### src/rtl/retospect_bs_loader_pkg.sv
// Shared definitions for the neurochip configuration chain loader.
//   CHAIN_BITS_CLOCKBOX / CHAIN_BITS_CELL : bit counts of the chain segments
//   chain_len(x, y)                       : total chain bits for an x*y array
//   state_e                               : loader controller states
package retospect_pkg;

    localparam int CHAIN_BITS_CLOCKBOX = 48;
    localparam int CHAIN_BITS_CELL     = 21;

    typedef enum logic [1:0] {
        IDLE  = 2'd0,
        LOAD  = 2'd1,
        FLUSH = 2'd2
    } state_e;

    function automatic int chain_len(input int x, input int y);
        return CHAIN_BITS_CLOCKBOX + x * y * CHAIN_BITS_CELL;
    endfunction

endpackage

### src/rtl/retospect_bs_loader_deser.sv
// Readback byte assembler for bits returning from the chain tail.
//   i_sample_en : capture i_bit_in this edge
//   i_bit_in    : returning serial bit (first bit ends up in o_byte[0])
//   i_flush     : last sample of the load; emit any partial byte right-justified
//   i_clear     : drop everything, no output
//   o_byte      : assembled byte
//   o_valid     : one-cycle pulse, o_byte valid
module retospect_bs_deser (
    input  logic       clk,
    input  logic       rst_n,
    input  logic       i_sample_en,
    input  logic       i_bit_in,
    input  logic       i_flush,
    input  logic       i_clear,
    output logic [7:0] o_byte,
    output logic       o_valid
);

    logic [7:0] r_sr;
    logic [3:0] r_cnt;
    logic [7:0] r_byte;
    logic       r_valid;
    logic [7:0] w_sr_nxt;
    logic [3:0] w_cnt_nxt;

    // New bits enter at the MSB so after 8 samples the first one sits at bit 0.
    assign w_sr_nxt  = i_sample_en ? {i_bit_in, r_sr[7:1]} : r_sr;
    assign w_cnt_nxt = r_cnt + 4'(i_sample_en);

    always_ff @(posedge clk or negedge rst_n) begin
        if (!rst_n) begin
            r_sr    <= '0;
            r_cnt   <= '0;
            r_byte  <= '0;
            r_valid <= 1'b0;
        end else if (i_clear) begin
            r_sr    <= '0;
            r_cnt   <= '0;
            r_byte  <= '0;
            r_valid <= 1'b0;
        end else begin
            r_valid <= 1'b0;
            if (w_cnt_nxt == 4'd8) begin
                r_byte  <= w_sr_nxt;
                r_valid <= 1'b1;
                r_sr    <= '0;
                r_cnt   <= '0;
            end else if (i_flush) begin
                // Partial byte: its n bits sit in the top of the shifter.
                if (w_cnt_nxt != 4'd0) begin
                    r_byte  <= w_sr_nxt >> (4'd8 - w_cnt_nxt);
                    r_valid <= 1'b1;
                end
                r_sr  <= '0;
                r_cnt <= '0;
            end else begin
                r_sr  <= w_sr_nxt;
                r_cnt <= w_cnt_nxt;
            end
        end
    end

    assign o_byte  = r_byte;
    assign o_valid = r_valid;

endmodule

### src/rtl/retospect_bs_loader.sv
// Serial configuration writer for the neurochip config chain.
// Bytes arrive on a valid/ready stream and are shifted LSB-first onto
// config_en/bs_in; bits returning on bs_ret are reassembled into rb_data.
//   clk, rst_n          : clock, async active-low reset
//   start, abort        : one-cycle control pulses
//   in_data/valid/ready : configuration byte stream
//   rb_data, rb_valid   : readback bytes (no backpressure)
//   config_en, bs_in    : registered chain drive
//   bs_ret              : chain tail
//   busy, done          : load status
//
// state | meaning
// IDLE  | waiting for start, chain untouched
// LOAD  | shifting bits, counter > 0
// FLUSH | last config_en=1 on the chain, final readback sample
module retospect_bs_loader
    import retospect_pkg::*;
#(
    parameter int CHAIN_LEN = chain_len(5, 5)
) (
    input  logic       clk,
    input  logic       rst_n,
    input  logic       start,
    input  logic       abort,
    input  logic [7:0] in_data,
    input  logic       in_valid,
    output logic       in_ready,
    output logic [7:0] rb_data,
    output logic       rb_valid,
    output logic       config_en,
    output logic       bs_in,
    input  logic       bs_ret,
    output logic       busy,
    output logic       done
);

    localparam int CNT_W = $clog2(CHAIN_LEN + 1);

    state_e           r_state;
    state_e           w_state_nxt;
    logic [CNT_W-1:0] r_bit_cnt;
    logic [7:0]       r_sh_data;
    logic [3:0]       r_sh_cnt;
    logic [7:0]       r_hold_data;
    logic             r_hold_full;
    logic             r_config_en;
    logic             r_bs_in;
    logic             r_done;

    logic             w_load;
    logic             w_xfer;
    logic [7:0]       w_cur_data;
    logic             w_shift;
    logic             w_last;
    logic             w_ready;
    logic             w_accept;

    // Hold register refills an empty shift buffer in the same cycle it is
    // shifted, which keeps the stream gap-free at 1 bit/cycle.
    assign w_load     = (r_state == LOAD);
    assign w_xfer     = w_load && (r_sh_cnt == 4'd0) && r_hold_full;
    assign w_cur_data = w_xfer ? r_hold_data : r_sh_data;
    assign w_shift    = w_load && (w_xfer || (r_sh_cnt != 4'd0)) && (r_bit_cnt != '0);
    assign w_last     = w_shift && (r_bit_cnt == CNT_W'(1));
    assign w_ready    = w_load && (!r_hold_full || w_xfer) && !w_last;
    assign w_accept   = in_valid && w_ready && !abort;

    always_ff @(posedge clk or negedge rst_n) begin
        if (!rst_n) begin
            r_state <= IDLE;
        end else begin
            r_state <= w_state_nxt;
        end
    end

    always_comb begin
        w_state_nxt = r_state;
        if (abort) begin
            w_state_nxt = IDLE;
        end else begin
            case (r_state)
                IDLE:    if (start) w_state_nxt = LOAD;
                LOAD:    if (w_last) w_state_nxt = FLUSH;
                FLUSH:   w_state_nxt = IDLE;
                default: w_state_nxt = IDLE;
            endcase
        end
    end

    always_comb begin
        in_ready = w_ready;
        busy     = (r_state != IDLE);
    end

    always_ff @(posedge clk or negedge rst_n) begin
        if (!rst_n) begin
            r_bit_cnt   <= '0;
            r_sh_data   <= '0;
            r_sh_cnt    <= '0;
            r_hold_data <= '0;
            r_hold_full <= 1'b0;
            r_config_en <= 1'b0;
            r_bs_in     <= 1'b0;
            r_done      <= 1'b0;
        end else if (abort) begin
            r_bit_cnt   <= '0;
            r_sh_data   <= '0;
            r_sh_cnt    <= '0;
            r_hold_data <= '0;
            r_hold_full <= 1'b0;
            r_config_en <= 1'b0;
            r_bs_in     <= 1'b0;
            r_done      <= 1'b0;
        end else begin
            r_config_en <= w_shift;
            r_done      <= (r_state == FLUSH);
            if (w_shift) begin
                r_bs_in   <= w_cur_data[0];
                r_sh_data <= w_cur_data >> 1;
                r_sh_cnt  <= (w_xfer ? 4'd8 : r_sh_cnt) - 4'd1;
                r_bit_cnt <= r_bit_cnt - CNT_W'(1);
            end
            if (w_accept) begin
                r_hold_data <= in_data;
                r_hold_full <= 1'b1;
            end else if (w_xfer) begin
                r_hold_full <= 1'b0;
            end
            // Outside LOAD, and once the last bit is taken, leftovers are dropped.
            if (!w_load || w_last) begin
                r_sh_cnt    <= '0;
                r_hold_full <= 1'b0;
            end
            if ((r_state == IDLE) && start) begin
                r_bit_cnt <= CNT_W'(CHAIN_LEN);
            end
        end
    end

    retospect_bs_deser u_deser (
        .clk         (clk),
        .rst_n       (rst_n),
        .i_sample_en (r_config_en),
        .i_bit_in    (bs_ret),
        .i_flush     (r_state == FLUSH),
        .i_clear     (abort),
        .o_byte      (rb_data),
        .o_valid     (rb_valid)
    );

    assign config_en = r_config_en;
    assign bs_in     = r_bs_in;
    assign done      = r_done;

endmodule
### config.mk
export PLATFORM = ihp-sg13g2
export DESIGN_NAME = retospect_bs_loader
export DESIGN_NICKNAME = d
export VERILOG_FILES = /design/src/rtl/retospect_bs_loader_pkg.sv /design/src/rtl/retospect_bs_loader_deser.sv /design/src/rtl/retospect_bs_loader.sv
export SDC_FILE = /design/constraint.sdc
export NUM_CORES = 1
export LEC_CHECK = 0
export BUFFER_PORTS_ARGS = -buffer_cell sg13g2_buf_2
export CAP_MARGIN = 20
export CORE_MARGIN = 20
export CORE_UTILIZATION = 53
export CTS_CLUSTER_DIAMETER = 120
export CTS_CLUSTER_SIZE = 5
export DETAILED_ROUTE_END_ITERATION = 10
export PLACE_DENSITY = 0.77
export SLEW_MARGIN = 30
export SYNTH_ARGS = -nofsm -noshare
export SYNTH_HDL_FRONTEND = slang
export SYNTH_SLANG_ARGS = --single-unit
### constraint.sdc
create_clock -name clk -period 1.1 [get_ports clk]
set_input_delay 0.22 -clock clk [delete_from_list [all_inputs] [get_ports clk]]
set_output_delay 0.22 -clock clk [all_outputs]
set_load 0.02 [all_outputs]
# Word level (Yosys, flattened, before mapping)
# Cells that the tools add are included.
# classes
add_sub_neg,4
n_mul,0
div,0
n_lt_le_gt_ge,0
n_eq_ne,6
shifts,1
mux,39
n_bitwise,0
reduce_logical,32
# ops
cell,n
8-bit 2-to-1 mux,13
10-bit 2-to-1 mux,3
4-bit 2-to-1 mux,7
1-bit 2-to-1 mux,12
3-bit nonzero test,4
4-bit nonzero test,3
"10-bit by 1-bit equality test with 1-bit output, second input constant",1
1-bit logical AND,10
10-bit nonzero test,1
"10-bit by 1-bit subtractor with 10-bit output, second input constant",1
8-bit by 4-bit >> shifter with 8-bit output,1
2-bit 2-to-1 mux,3
2-bit nonzero test,3
4-bit by 1-bit adder with 4-bit output,1
"4-bit equality test, second input constant",1
1-bit logical NOT,4
4-bit logical NOT,1
2-bit one-hot mux with 2 select lines,1
2-bit AND reduction,2
"4-bit by 1-bit subtractor with 4-bit output, second input constant",1
"4-bit subtractor, first input constant",1
1-bit logical OR,3
"3-bit by 2-bit inequality test with 1-bit output, second input constant",1
"3-bit inequality test, second input constant",1
other kinds (3),3
# word_totals
ff_bits,57
latch_bits,0
ram_bits,0
mem_bits_ro,0
inputBits,14
output_inout_bits,14
wordCells,95
n_memories,0

# Longest topological paths before layout
# Gate-level depths: netlist of run 1.
# depth
word_depth,14
mapped_depth,7
depth_no_buf,5

# Hierarchy
# Synthesis of run 1 repeated with hierarchy kept, for this count alone.
# hier_totals
cells_unflattened,341
hier_area_um2,5727.9
# by_module_without_submodules
mod,instances,cells_each,area_per_inst_um2,seq_area_each_um2
retospect_bs_loader,1,169,3149.8,1714.6
retospect_bs_deser,1,172,2578.1,1028.8

# Least setup slack after synthesis of run 1
# No wires, ideal clock.
# synth_path
kind,register to register
from,"reg r_config_en, in the netlist config_en"
to,"reg u_deser.r_byte[0], in the netlist u_deser.o_byte[0]"
setup_ps,128
t_arrival_ps,1065
t_required_ps,972
slack_ps,-93
stages_incl_launch_ff,6
path_buffers,1
synth_period_minus_slack_ps,1193
cell_sequence,dfrbpq_1 buf_1 nor3_1 xor2_1 mux2_1 o21ai_1
# synth_via
elab_chain_len,7
elab_cells_between_ends,13
classes_between,add/sub: 2; eq/ne: 1; shift: 1; mux: 5; reduce/logical: 4
# synth_rtl
element,line,text
start: declaration,retospect_bs_loader.sv:46,logic r_config_en;
start signal: assignment,retospect_bs_loader.sv:115,r_config_en <= w_shift;
4-bit by 1-bit adder with 4-bit output,retospect_bs_loader_deser.sv:28,assign w_cnt_nxt = r_cnt + 4'(i_sample_en);
4-bit subtractor,retospect_bs_loader_deser.sv:51,r_byte <= w_sr_nxt >> (4'd8 - w_cnt_nxt);
8-bit by 4-bit >> shifter with 8-bit output,retospect_bs_loader_deser.sv:51,
8-bit 2-to-1 mux,retospect_bs_loader_deser.sv:50,if (w_cnt_nxt != 4'd0) begin
8-bit 2-to-1 mux,retospect_bs_loader_deser.sv:48,end else if (i_flush) begin
8-bit 2-to-1 mux,retospect_bs_loader_deser.sv:43,if (w_cnt_nxt == 4'd8) begin
8-bit 2-to-1 mux,retospect_bs_loader_deser.sv:36,end else if (i_clear) begin
end signal: assignment,retospect_bs_loader_deser.sv:44,r_byte <= w_sr_nxt;
end signal: assignment,retospect_bs_loader_deser.sv:51,
end: declaration,retospect_bs_loader_deser.sv:21,logic [7:0] r_byte;
# Several ways; a longest one is shown, not always the timed one. The select of a mux whose other input is x is not followed.
# A chain may end at the register's enable or synchronous reset.

# Worst setup path after layout of run 1
# layout_path
from,reg r_bit_cnt[5]
to,out in_ready
# layout_via
elab_chain_len,5
elab_cells_between_ends,6
classes_between,eq/ne: 1; reduce/logical: 5
# layout_rtl
element,line,text
start: declaration,retospect_bs_loader.sv:41,logic [CNT_W-1:0] r_bit_cnt;
start signal: assignment,retospect_bs_loader.sv:121,r_bit_cnt <= r_bit_cnt - CNT_W'(1);
start signal: assignment,retospect_bs_loader.sv:135,r_bit_cnt <= CNT_W'(CHAIN_LEN);
10-bit nonzero test,retospect_bs_loader.sv:63,assign w_shift = w_load && (w_xfer || (r_sh_cnt != 4'd0)) && (r_bit_cnt != '0);
1-bit logical AND,retospect_bs_loader.sv:63,
1-bit logical AND *,retospect_bs_loader.sv:64,assign w_last = w_shift && (r_bit_cnt == CNT_W'(1));
1-bit logical NOT *,retospect_bs_loader.sv:65,assign w_ready = w_load && (!r_hold_full || w_xfer) && !w_last;
1-bit logical AND *,retospect_bs_loader.sv:65,
end: declaration,retospect_bs_loader.sv:27,"output logic in_ready,"
# Every way passes the cells marked *; elsewhere a longest branch is shown, timed or not.

==> results of run 1 <==
-- layer usage --
layer   global-route usage  vias up  wire length (um)
Metal5                   0        -                17
Metal4                   0        2               414
Metal3              0.0919       66              3910
Metal2               0.190     1158              5860
Metal1                   -     1399                 -
-- state kept, by name, indices dropped and copies added (netlist names), 2 cells and up --
| signal | cells |
|---|---|
| u_deser.r_cnt | 4 |
| r_bit_cnt | 10 |
| r_state | 2 |
| u_deser.o_byte | 8 |
| r_sh_data | 7 |
| r_sh_cnt | 4 |
| r_hold_data | 8 |
| u_deser.r_sr | 8 |
-- through the flow --
stage               cells  cell area, sq um  hold slack, ps  worst slack, ps  utilization
floorplan             324              5540             259            -35.3            -
global placement      414              6340             270            -66.7        0.637
detailed placement    414              6340             276             -118        0.637
CTS                   439              6740             140             -303        0.677
global route          441              6910             136             -414        0.694
finish                441              6910             157             -293        0.694
-- cells by family after synthesis --
logic type / count (synthesis) / share of synthesized area
simple gates: 153 / 0.251
buf+inv: 22 / 0.0278
compound gates: 54 / 0.0971
xor+xnor: 10 / 0.0265
flops: 56 / 0.501
mux: 29 / 0.0961
-- power by group --
part           internal [mW]  switching (mW)
Clock                  0.373           0.437
Sequential              2.81          0.0228
Combinational          0.175           0.186
-- critical path, delay by kind of cell, from the launching register on --
kind | cells | cell delay [ps]
buf+inv | 2 | 230
flops | 1 | 200
compound gates | 2 | 200
simple gates | 2 | 320
-- final cells by class --
class / instances / area [sq um] / share of cell area
multi-input combinational: 246 / 2730 / 0.395
inverter: 6 / 32.7 / 0.00473
clock buffer: 16 / 181 / 0.0263
sequential: 56 / 2770 / 0.400
timing repair buffer: 117 / 1200 / 0.174
-- cell usage in the layout, fill, tap and decap left out, types with 5 or more instances in the layout --
cell type  instances
xor2_1             6
nor3_1            10
nand4_1            5
nor3_2             5
a21oi_2            6
buf_4             14
buf_1             66
nor2_2            10
dfrbpq_1          44
o21ai_1           17
a21oi_1           24
nor2b_1           27
dfrbpq_2          12
buf_8             15
inv_1              6
nor2_1            30
buf_2             38
mux2_1            29
nand2b_1           7
nand3_1            8
nand2_1           10
nand2_2           11
and2_1            10
-- repair_timing --
action                                  in CTS  in global routing
pin swaps                                   25                 29
hold buffers                                 0                  0
endpoints found under the setup margin      39                 52
setup buffers                               18                  5
resized for setup                           27                 34
-- worst paths after layout --
kind	from	endpoint	slack (ps)	cells after the start
worst min register to register	u_deser.o_byte[1]	u_deser.o_byte[1]	290	2
worst min-delay path	abort	u_deser.o_byte[7]	160	2
worst max-delay path	r_bit_cnt[5]	in_ready	-290	6
min in group asynchronous	rst_n	r_hold_data[4]	250	1
max in group asynchronous	rst_n	u_deser.r_sr[7]	510	3
worst max register to register	r_bit_cnt[5]	r_sh_cnt[1]	-230	8
==> run summary, run 1 <==
Core Region - 9950 sq um
Synth Flop Type - dfrbpq_1
Required @ worst endpoint - 880 ps
Syn Inst Count - 324
Die Span Y - 142 um
first-pass GRT wire length - 15,500 um
vias per cell - 5.95
Max H-tree Level - 3
hold crit path type - in2reg
fmax - 0.718 GHz
TAP cells - 0
area of the mapped netlist - 5470 sq um
DP HPWL - 7320 um
# fillers - 449
# clock sinks - 56
root buffer cell - buf_4
# nets final - 450
max-fanout violation count - 0
clock latency on the worst-skew pair - 230 ps
kind of critical path - reg2out
WL/cell - 23.1 um
PwrDens - 579 nW/um^2
Num CTS Buffers - 9
CP endpoint kind - output port
number of global-route vias before repair - 2,583
Max Fanout on Critical Path - 2
Post-synth top cells - dfrbpq_1, nor2_1, mux2_1
share of layout cells above drive strength 1 - 0.268
Row Count - 26
maximum vdd drop - 10,400 uV
Yosys top cell area share - 0.501
Leakage Power - 240 nW
wirelength, routed - 10,200 um
synthesis-to-finish area growth - 26.2%
#FFs+latches synth - 56
Via Count - 2,625
Fin Setup TNS - -4920 ps
status - finished, violations left
clk buf depth - 2
Hold Vio Cnt, Final - 0
crit-path cells - nor4_2, nand4_1, buf_2, o21ai_1, a21oi_1, buf_2
Distinct cells, synth - 29
I/O Buffers - 27
syn nets - 338
post-route ant nets - 0
Yosys warning count - 1
DRC viols - 0
Total GRT Usage - 0.0674
diodes inserted - 0
setup ws final - -293 ps
largest net degree at the start of global routing - 9
TritonCTS clock tree - built
starting density of the core - 0.550
leading post-synthesis cells by cell area - dfrbpq_1, mux2_1, nor2_1
cell taking the most area after synthesis - dfrbpq_1
Die Wd - 142 um
total chip power - 4.00 mW
CP max-delay cell - dfrbpq_2
max cap viols - 0
Setup Skew - 4.14 ps
Final period util - 1.27
initial antenna violation count - 0
Slew @ Worst Pin - 211 ps
share of the yosys chip area belonging to registers - 0.501
RSZ-0062 raised after global routing - yes
CP most frequent cell - buf_2
Iteration-0 DRC Markers - 194
first-pass iteration count of the detailed router - 4
Slew Limit Fails - 0
Worst slew margin - 0.916
top-count cell post-synth - dfrbpq_1
GPL Wtd Cong - 0.489
minimum clock period - 1390 ps
violated checks - setup timing
grt total ovfl - 0
Avg Inst Size Synth - 16.9 sq um
DIE AREA - 20,100 sq um
clock-pin slew on the worst setup and hold paths - 50 ps
# IOs - 28
CP startpoint kind - flip-flop
CP max stage delay - 200 ps
number of setup violations in the final report - 36
CP arrival - 1170 ps
Note: power is estimated with default switching activity, not from simulation.
==> run 2: changes to the inputs <==
--- a/config.mk
+++ b/config.mk
@@ -7,6 +7,7 @@
 export LEC_CHECK = 0
 export BUFFER_PORTS_ARGS = -buffer_cell sg13g2_buf_2
 export CAP_MARGIN = 20
+export CORE_ASPECT_RATIO = 1.5
 export CORE_MARGIN = 20
 export CORE_UTILIZATION = 53
 export CTS_CLUSTER_DIAMETER = 120
==> run 2 against run 1 <==
  * The flow still finishes with violations (setup timing)
  * Power down 0.91%
  * Hold slack improved by 18 ps
  * Highest routed layer is now Metal4
  * Sequential power about the same
==> run summary, run 2 (same netlist as run 1, synthesis figures left out) <==
status - finished, violations left
violated checks - setup timing
TritonCTS clock tree - built
Setup Skew - 8.02 ps (+3.88 ps)
max cap viols - 0 (unchanged)
grt total ovfl - 0 (unchanged)
Sequential Power Share - 0.713 (+0.006)
power share of the combinational group - 0.092 (+0.002)
CP startpoint kind - flip-flop
crit-path cells - nor4_2, nand4_1, o21ai_1, a21oi_1, buf_2
Max H-tree Level - 3 (unchanged)
Metal3 WL - 3540 um (-9.4%)
Num CTS Buffers - 9 (unchanged)
largest net degree at the start of global routing - 9 (unchanged)
Iteration-0 DRC Markers - 149 (-23%)
Hold Vio Cnt, Final - 0 (unchanged)
share of layout cells above drive strength 1 - 0.240 (-0.0275)
Via Count - 2,671 (+1.8%)
CP max-delay cell - nand4_1
starting density of the core - 0.548 (-0.00180)
RSZ-0062 raised after global routing - yes
Die Wd - 123 um (-13%)
Required @ worst endpoint - 880 ps (about the same)
Slew Limit Fails - 0 (unchanged)
fmax - 0.677 GHz (-5.8%)
Slew @ Worst Pin - 240 ps (+29.1 ps)
diodes inserted - 0 (unchanged)
Largest register FFs - 10 (unchanged)
Top reg by flops - r_bit_cnt
# nets final - 465 (+3.3%)
DIE AREA - 20,200 sq um (+0.83%)
CP endpoint kind - output port
wire length on Metal2 - 6180 um (+5.5%)
final instance area - 6980 sq um (+1.1%)
initial antenna violation count - 0 (unchanged)
dpl ws - -63.1 ps (+55.2 ps)
Die Span Y - 164 um (+16%)
max-fanout violation count - 0 (unchanged)
minimum clock period - 1480 ps (+85.2 ps)
NetSw - 0.627 mW (-2.9%)
DP HPWL - 7330 um (+0.14%)
Worst slew margin - 0.904 (-0.0116)
clock share of power - 0.195 (-0.008)
CP max stage delay - 220 ps (+20 ps)
WL/cell - 22.1 um (-4.3%)
hold crit path type - in2reg
internal cell power - 3.34 mW (-0.52%)
switch share - 0.158 (-0.00328)
clock-pin slew on the worst setup and hold paths - 50 ps (about the same)
kind of critical path - reg2out
GPL Wtd Cong - 0.486 (-0.55%)
routed wire length on Metal4 - 321 um (-22%)
DRC viols - 0 (unchanged)
DR top layer - Metal4
wirelength, routed - 10,000 um (-1.5%)
Leakage Power - 234 nW (-2.7%)
R2R cell count - 7 (-1)
Total GRT Usage - 0.0689 (+0.00148)
# clock sinks - 56 (unchanged)
Hold-fix buffers, CTS - 0 (unchanged)
commonest cells after routing, fill and taps aside - buf_1, dfrbpq_1, buf_2
Max Fanout on Critical Path - 2 (unchanged)
area of placed instances - 6350 sq um (+0.14%)
TAP cells - 0 (unchanged)
PwrDens - 568 nW/um^2 (-1.9%)
Non-Filler Instances - 454 (+2.9%)
clock latency on the worst-skew pair - 240 ps (about the same)
commonest non-fill, non-tap cell in the layout - buf_1
Row Count - 32 (+23%)
Core Region - 9990 sq um (+0.33%)
number of setup violations in the final report - 33 (-8.3%)
root buffer cell - buf_4
I/O Buffers - 27 (unchanged)
# IOs - 28 (unchanged)
maximum vdd drop - 4570 uV (-56%)
vias per cell - 5.88 (-1.2%)
clk buf depth - 2 (unchanged)
first-pass iteration count of the detailed router - 4 (unchanged)
first-pass GRT wire length - 15,900 um (+2.7%)
setup ws final - -378 ps (-85.2 ps)
Placed Cells - 420 (+1.4%)
post-route ant nets - 0 (unchanged)
hold depth - 2 (unchanged)
synthesis-to-finish area growth - 27.5%
Final period util - 1.34 (+0.0774)
number of global-route vias before repair - 2,649 (+2.6%)
CP arrival - 1260 ps (+90 ps)
==> run 2: cell type report <==
type,count,area (sq um)
multi-input cells,246,2690
fillers,467,3000
flip-flops and latches,56,2760
repair buffers,132,1340
clock buffers,14,167
inverters,6,34.5
==> run 2: what timing repair did <==
| action | 4_1_cts | 5_1_grt |
|---|---|---|
| endpoints found under the setup margin | 34 | 48 |
| resized for setup | 14 | 41 |
| pin swaps | 20 | 33 |
| setup buffers | 15 | 15 |
| hold endpoints to repair | 0 | 0 |
==> run 2: critical path: cells and delay by family (launching register included) <==
family | cells | cell delay [ps]
compound gates | 2 | 320
buf+inv | 1 | 110
flops | 1 | 200
simple gates | 2 | 400
==> run 2: stage by stage <==
stage | TNS (ps) | hold WS, ps | power [mW] | util
after detailed placement | -1080 | 273 | 3.18 | 0.636
after floorplan | -282 | 259 | 3.04 | -
after CTS | -2230 | 158 | 3.94 | 0.665
final | -4160 | 175 | 3.97 | 0.699
after global routing | -6900 | 155 | 4.09 | 0.699
after global placement | -373 | 272 | 3.17 | 0.636
==> run 2: power by group through the flow <==
stage	sequential, mW	clock (mW)	combinational [mW]
3_5_place_dp	2.87	0	0.315
4_1_cts	2.82	0.795	0.324
5_1_grt	2.83	0.871	0.396
6_report	2.83	0.772	0.366
3_3_place_gp	2.86	0	0.307
2_1_floorplan	2.87	0	0.170
==> run 2: path summary, 6_finish.rpt <==
path                                endpoint  slack [ps]              start
max reg2reg                   r_hold_data[1]        -240       r_bit_cnt[7]
min reg2reg                u_deser.o_byte[1]         280  u_deser.o_byte[1]
max                                 in_ready        -380       r_bit_cnt[7]
max in group asynchronous    u_deser.r_sr[7]         510              rst_n
min in group asynchronous        r_hold_full         220              rst_n
min                             r_bit_cnt[6]         170              start
==> run 2: per-layer routing <==
metal | GRT usage | up-vias
Metal5 | 0 | -
Metal4 | 0 | 0
Metal3 | 0.0843 | 58
Metal2 | 0.211 | 1188
Metal1 | - | 1425
==> run 3: changes to the inputs <==
--- a/config.mk
+++ b/config.mk
@@ -5,6 +5,7 @@
 export SDC_FILE = /design/constraint.sdc
 export NUM_CORES = 1
 export LEC_CHECK = 0
+export ABC_AREA = 1
 export BUFFER_PORTS_ARGS = -buffer_cell sg13g2_buf_2
 export CAP_MARGIN = 20
 export CORE_ASPECT_RATIO = 1.5
==> run 3 against run 2 <==
  * Sequential share of layout area down 0.76 points
  * Count of clock-buffer cells in the layout up 2
  * Routed wire length up 6.6%
  * Sequential cell count unchanged
  * Highest routed layer unchanged
  * Register-to-register slack better by 80 ps
  * Hold slack worse by 36 ps
  * Combinational power rose to 2.6 times the previous value
  * Synthesized cell count up 19%
  * Largest cell class unchanged
  * The flow still finishes with violations (setup timing)
  * Design area up 2.0%
  * Via count up 14%
  * Clock skew about the same
==> run summary, run 3 <==
Post-synth top cells - nand2_1, dfrbpq_1, o21ai_1
fmax - 0.756 GHz (+12%)
Core Region - 9990 sq um (unchanged)
R2R cell count - 10 (+3)
#FFs+latches synth - 56 (unchanged)
CP arrival - 1100 ps (-160 ps)
Required @ worst endpoint - 880 ps (about the same)
largest net degree at the start of global routing - 9 (unchanged)
CP max stage delay - 180 ps (-40 ps)
Final period util - 1.20 (-0.141)
diodes inserted - 0 (unchanged)
Yosys top cell area share - 0.504 (+0.00251)
Yosys warning count - 1 (unchanged)
post-route ant nets - 0 (unchanged)
commonest non-fill, non-tap cell in the layout - buf_1
CP endpoint kind - output port
total chip power - 4.71 mW (+19%)
DRC viols - 0 (unchanged)
Max H-tree Level - 3 (unchanged)
PwrDens - 661 nW/um^2 (+16%)
hold endpoint - r_hold_data[0]
root buffer cell - buf_4
commonest cells after routing, fill and taps aside - buf_1, nand2_1, buf_2
register area - 2760 sq um (about the same)
TAP cells - 0 (unchanged)
max-fanout violation count - 0 (unchanged)
clock share of power - 0.174 (-0.021)
Worst slew margin - 0.899 (-0.00545)
Max Fanout on Critical Path - 2 (unchanged)
CP startpoint kind - flip-flop
Row Count - 32 (unchanged)
Num CTS Buffers - 9 (unchanged)
synthesis-to-finish area growth - 30.8%
cell taking the most area after synthesis - dfrbpq_1
Die Span Y - 164 um (-0.19%)
Slew Limit Fails - 0 (unchanged)
Avg Inst Size Synth - 14.1 sq um (-16%)
maximum vdd drop - 5790 uV (+27%)
first-pass iteration count of the detailed router - 4 (unchanged)
minimum clock period - 1320 ps (-156 ps)
share of the yosys chip area belonging to registers - 0.504 (+0.00251)
hold depth - 3 (+1)
share of layout cells above drive strength 1 - 0.275 (+0.0346)
multi-input logic area - 2590 sq um (-3.5%)
grt total ovfl - 0 (unchanged)
Top reg by flops - r_bit_cnt
# nets final - 555 (+19%)
R2R Setup Slk - -160 ps (+80 ps)
Total GRT Usage - 0.0756 (+0.00670)
worst hold start - in_data[0]
syn nets - 400 (+18%)
CP max-delay cell - dfrbpq_1
status - finished, violations left
DIE AREA - 20,200 sq um (-0.36%)
Synth Flop Type - dfrbpq_1
starting density of the core - 0.545 (-0.00273)
dpl ws - -127 ps (-64.4 ps)
Crit path max-delay family - simple AND/OR/NAND/NOR gates
number of setup violations in the final report - 46 (+39%)
area of the mapped netlist - 5450 sq um (-0.50%)
crit-path cells - inv_2, nand2b_1, buf_2, nor2b_1, nand4_1, nor2_2, nor3_2, buf_2
r2r endpoint - u_deser.o_byte[1]
# fillers - 486 (+4.1%)
NetSw - 1.03 mW (+64%)
clk buf depth - 2 (unchanged)
Iteration-0 DRC Markers - 159 (+6.7%)
hold crit path type - in2reg
# IOs - 28 (unchanged)
clock latency on the worst-skew pair - 250 ps (about the same)
TritonCTS clock tree - built
vias per cell - 5.57 (-5.4%)
violated checks - setup timing
Hold Vio Cnt, Final - 0 (unchanged)
Largest register FFs - 10 (unchanged)
Distinct cells, synth - 27 (-6.9%)
Fin Setup TNS - -2870 ps (+1290 ps)
RSZ-0062 raised after global routing - yes
kind of critical path - reg2out
top-count cell post-synth - nand2_1
power share of the combinational group - 0.199 (+0.107)
Buf/Inv on CP - 3 (+2)
Slew @ Worst Pin - 254 ps (+13.7 ps)
max cap viols - 0 (unchanged)
first-pass GRT wire length - 17,000 um (+6.8%)
setup ws final - -222 ps (+156 ps)
Syn Inst Count - 386 (+19%)
initial antenna violation count - 0 (unchanged)
wirelength, routed - 10,700 um (+6.6%)
WL/cell - 19.6 um (-11%)
internal cell power - 3.68 mW (+10%)
CP most frequent cell - buf_2
DP HPWL - 7800 um (+6.4%)
# clock sinks - 56 (unchanged)
number of global-route vias before repair - 2,821 (+6.5%)
clock-pin slew on the worst setup and hold paths - 50 ps (about the same)
Leakage Power - 221 nW (-5.5%)
Sequential Power Share - 0.626 (-0.087)
switch share - 0.218 (+0.0598)
Via Count - 3,039 (+14%)
FF-to-FF Start - config_en
leading post-synthesis cells by cell area - dfrbpq_1, nand2_1, o21ai_1
Die Wd - 123 um (-0.17%)
Setup Skew - 7.90 ps (-0.118 ps)
I/O Buffers - 27 (unchanged)
GPL Wtd Cong - 0.511 (+5.2%)
[run 3: cells by family after synthesis]
logic type	Yosys count	synth area share
buffers and inverters	48	0.0560
XOR/XNOR	3	0.00799
flip-flops	56	0.504
AND/OR/NAND/NOR	226	0.341
AO/OA/AOI/OAI	53	0.0909
[run 3: metrics by stage]
| step | util | std cells | hold WS, ps | area (sq um) |
|---|---|---|---|---|
| 5_1_grt | 0.713 | 546 | 115 | 7120 |
| 2_1_floorplan | - | 386 | 259 | 5470 |
| 3_3_place_gp | 0.652 | 506 | 274 | 6510 |
| 3_5_place_dp | 0.652 | 506 | 280 | 6510 |
| 6_report | 0.713 | 546 | 139 | 7120 |
| 4_1_cts | 0.694 | 532 | 126 | 6930 |
[run 3: final cells by class]
cell class	count	share of cell area
multi-input combinational	282	0.364
timing repair buffer	151	0.188
inverter	41	0.0352
sequential	56	0.387
clock buffer	16	0.0255
[run 3: timing repair]
| action | in CTS | in global routing |
|---|---|---|
| pin swaps | 20 | 26 |
| hold buffers | 0 | 0 |
| setup buffers | 11 | 20 |
| gates resized for setup | 45 | 32 |
| setup endpoints to repair | 47 | 53 |
[run 3: tightest hold or removal path: stages]
cell	delay, ps
buf_2	60
nand3_1	40
nand2_1	40
[run 3: layer usage]
metal	routed length (um)	part of all wire	global-route usage
Metal3	3680	0.34	0.0953
Metal4	725	0.068	0.00507
Metal2	6300	0.59	0.222
Metal5	0	0	0
[run 3: power by group through the flow]
stage / sequential [mW] / combinational (mW) / clock [mW]
final: 2.95 / 0.938 / 0.821
after global routing: 2.95 / 1.03 / 0.922
after CTS: 2.94 / 0.862 / 0.843
after detailed placement: 2.98 / 0.770 / 0
after global placement: 2.97 / 0.753 / 0
after floorplan: 2.98 / 0.422 / 0
[run 3: worst max-delay path by stage]
stage / depth (start not counted) / to / slack [ps] / start
after detailed placement: 10 / u_deser.o_byte[3] / -130 / u_deser.r_cnt[0]
after CTS: 7 / in_ready / -230 / r_bit_cnt[9]
after global routing: 7 / in_ready / -310 / r_bit_cnt[9]
final: 8 / in_ready / -220 / r_bit_cnt[8]
after floorplan: 9 / u_deser.o_byte[0] / -60 / config_en
after global placement: 7 / u_deser.o_byte[5] / -70 / u_deser.r_cnt[0]
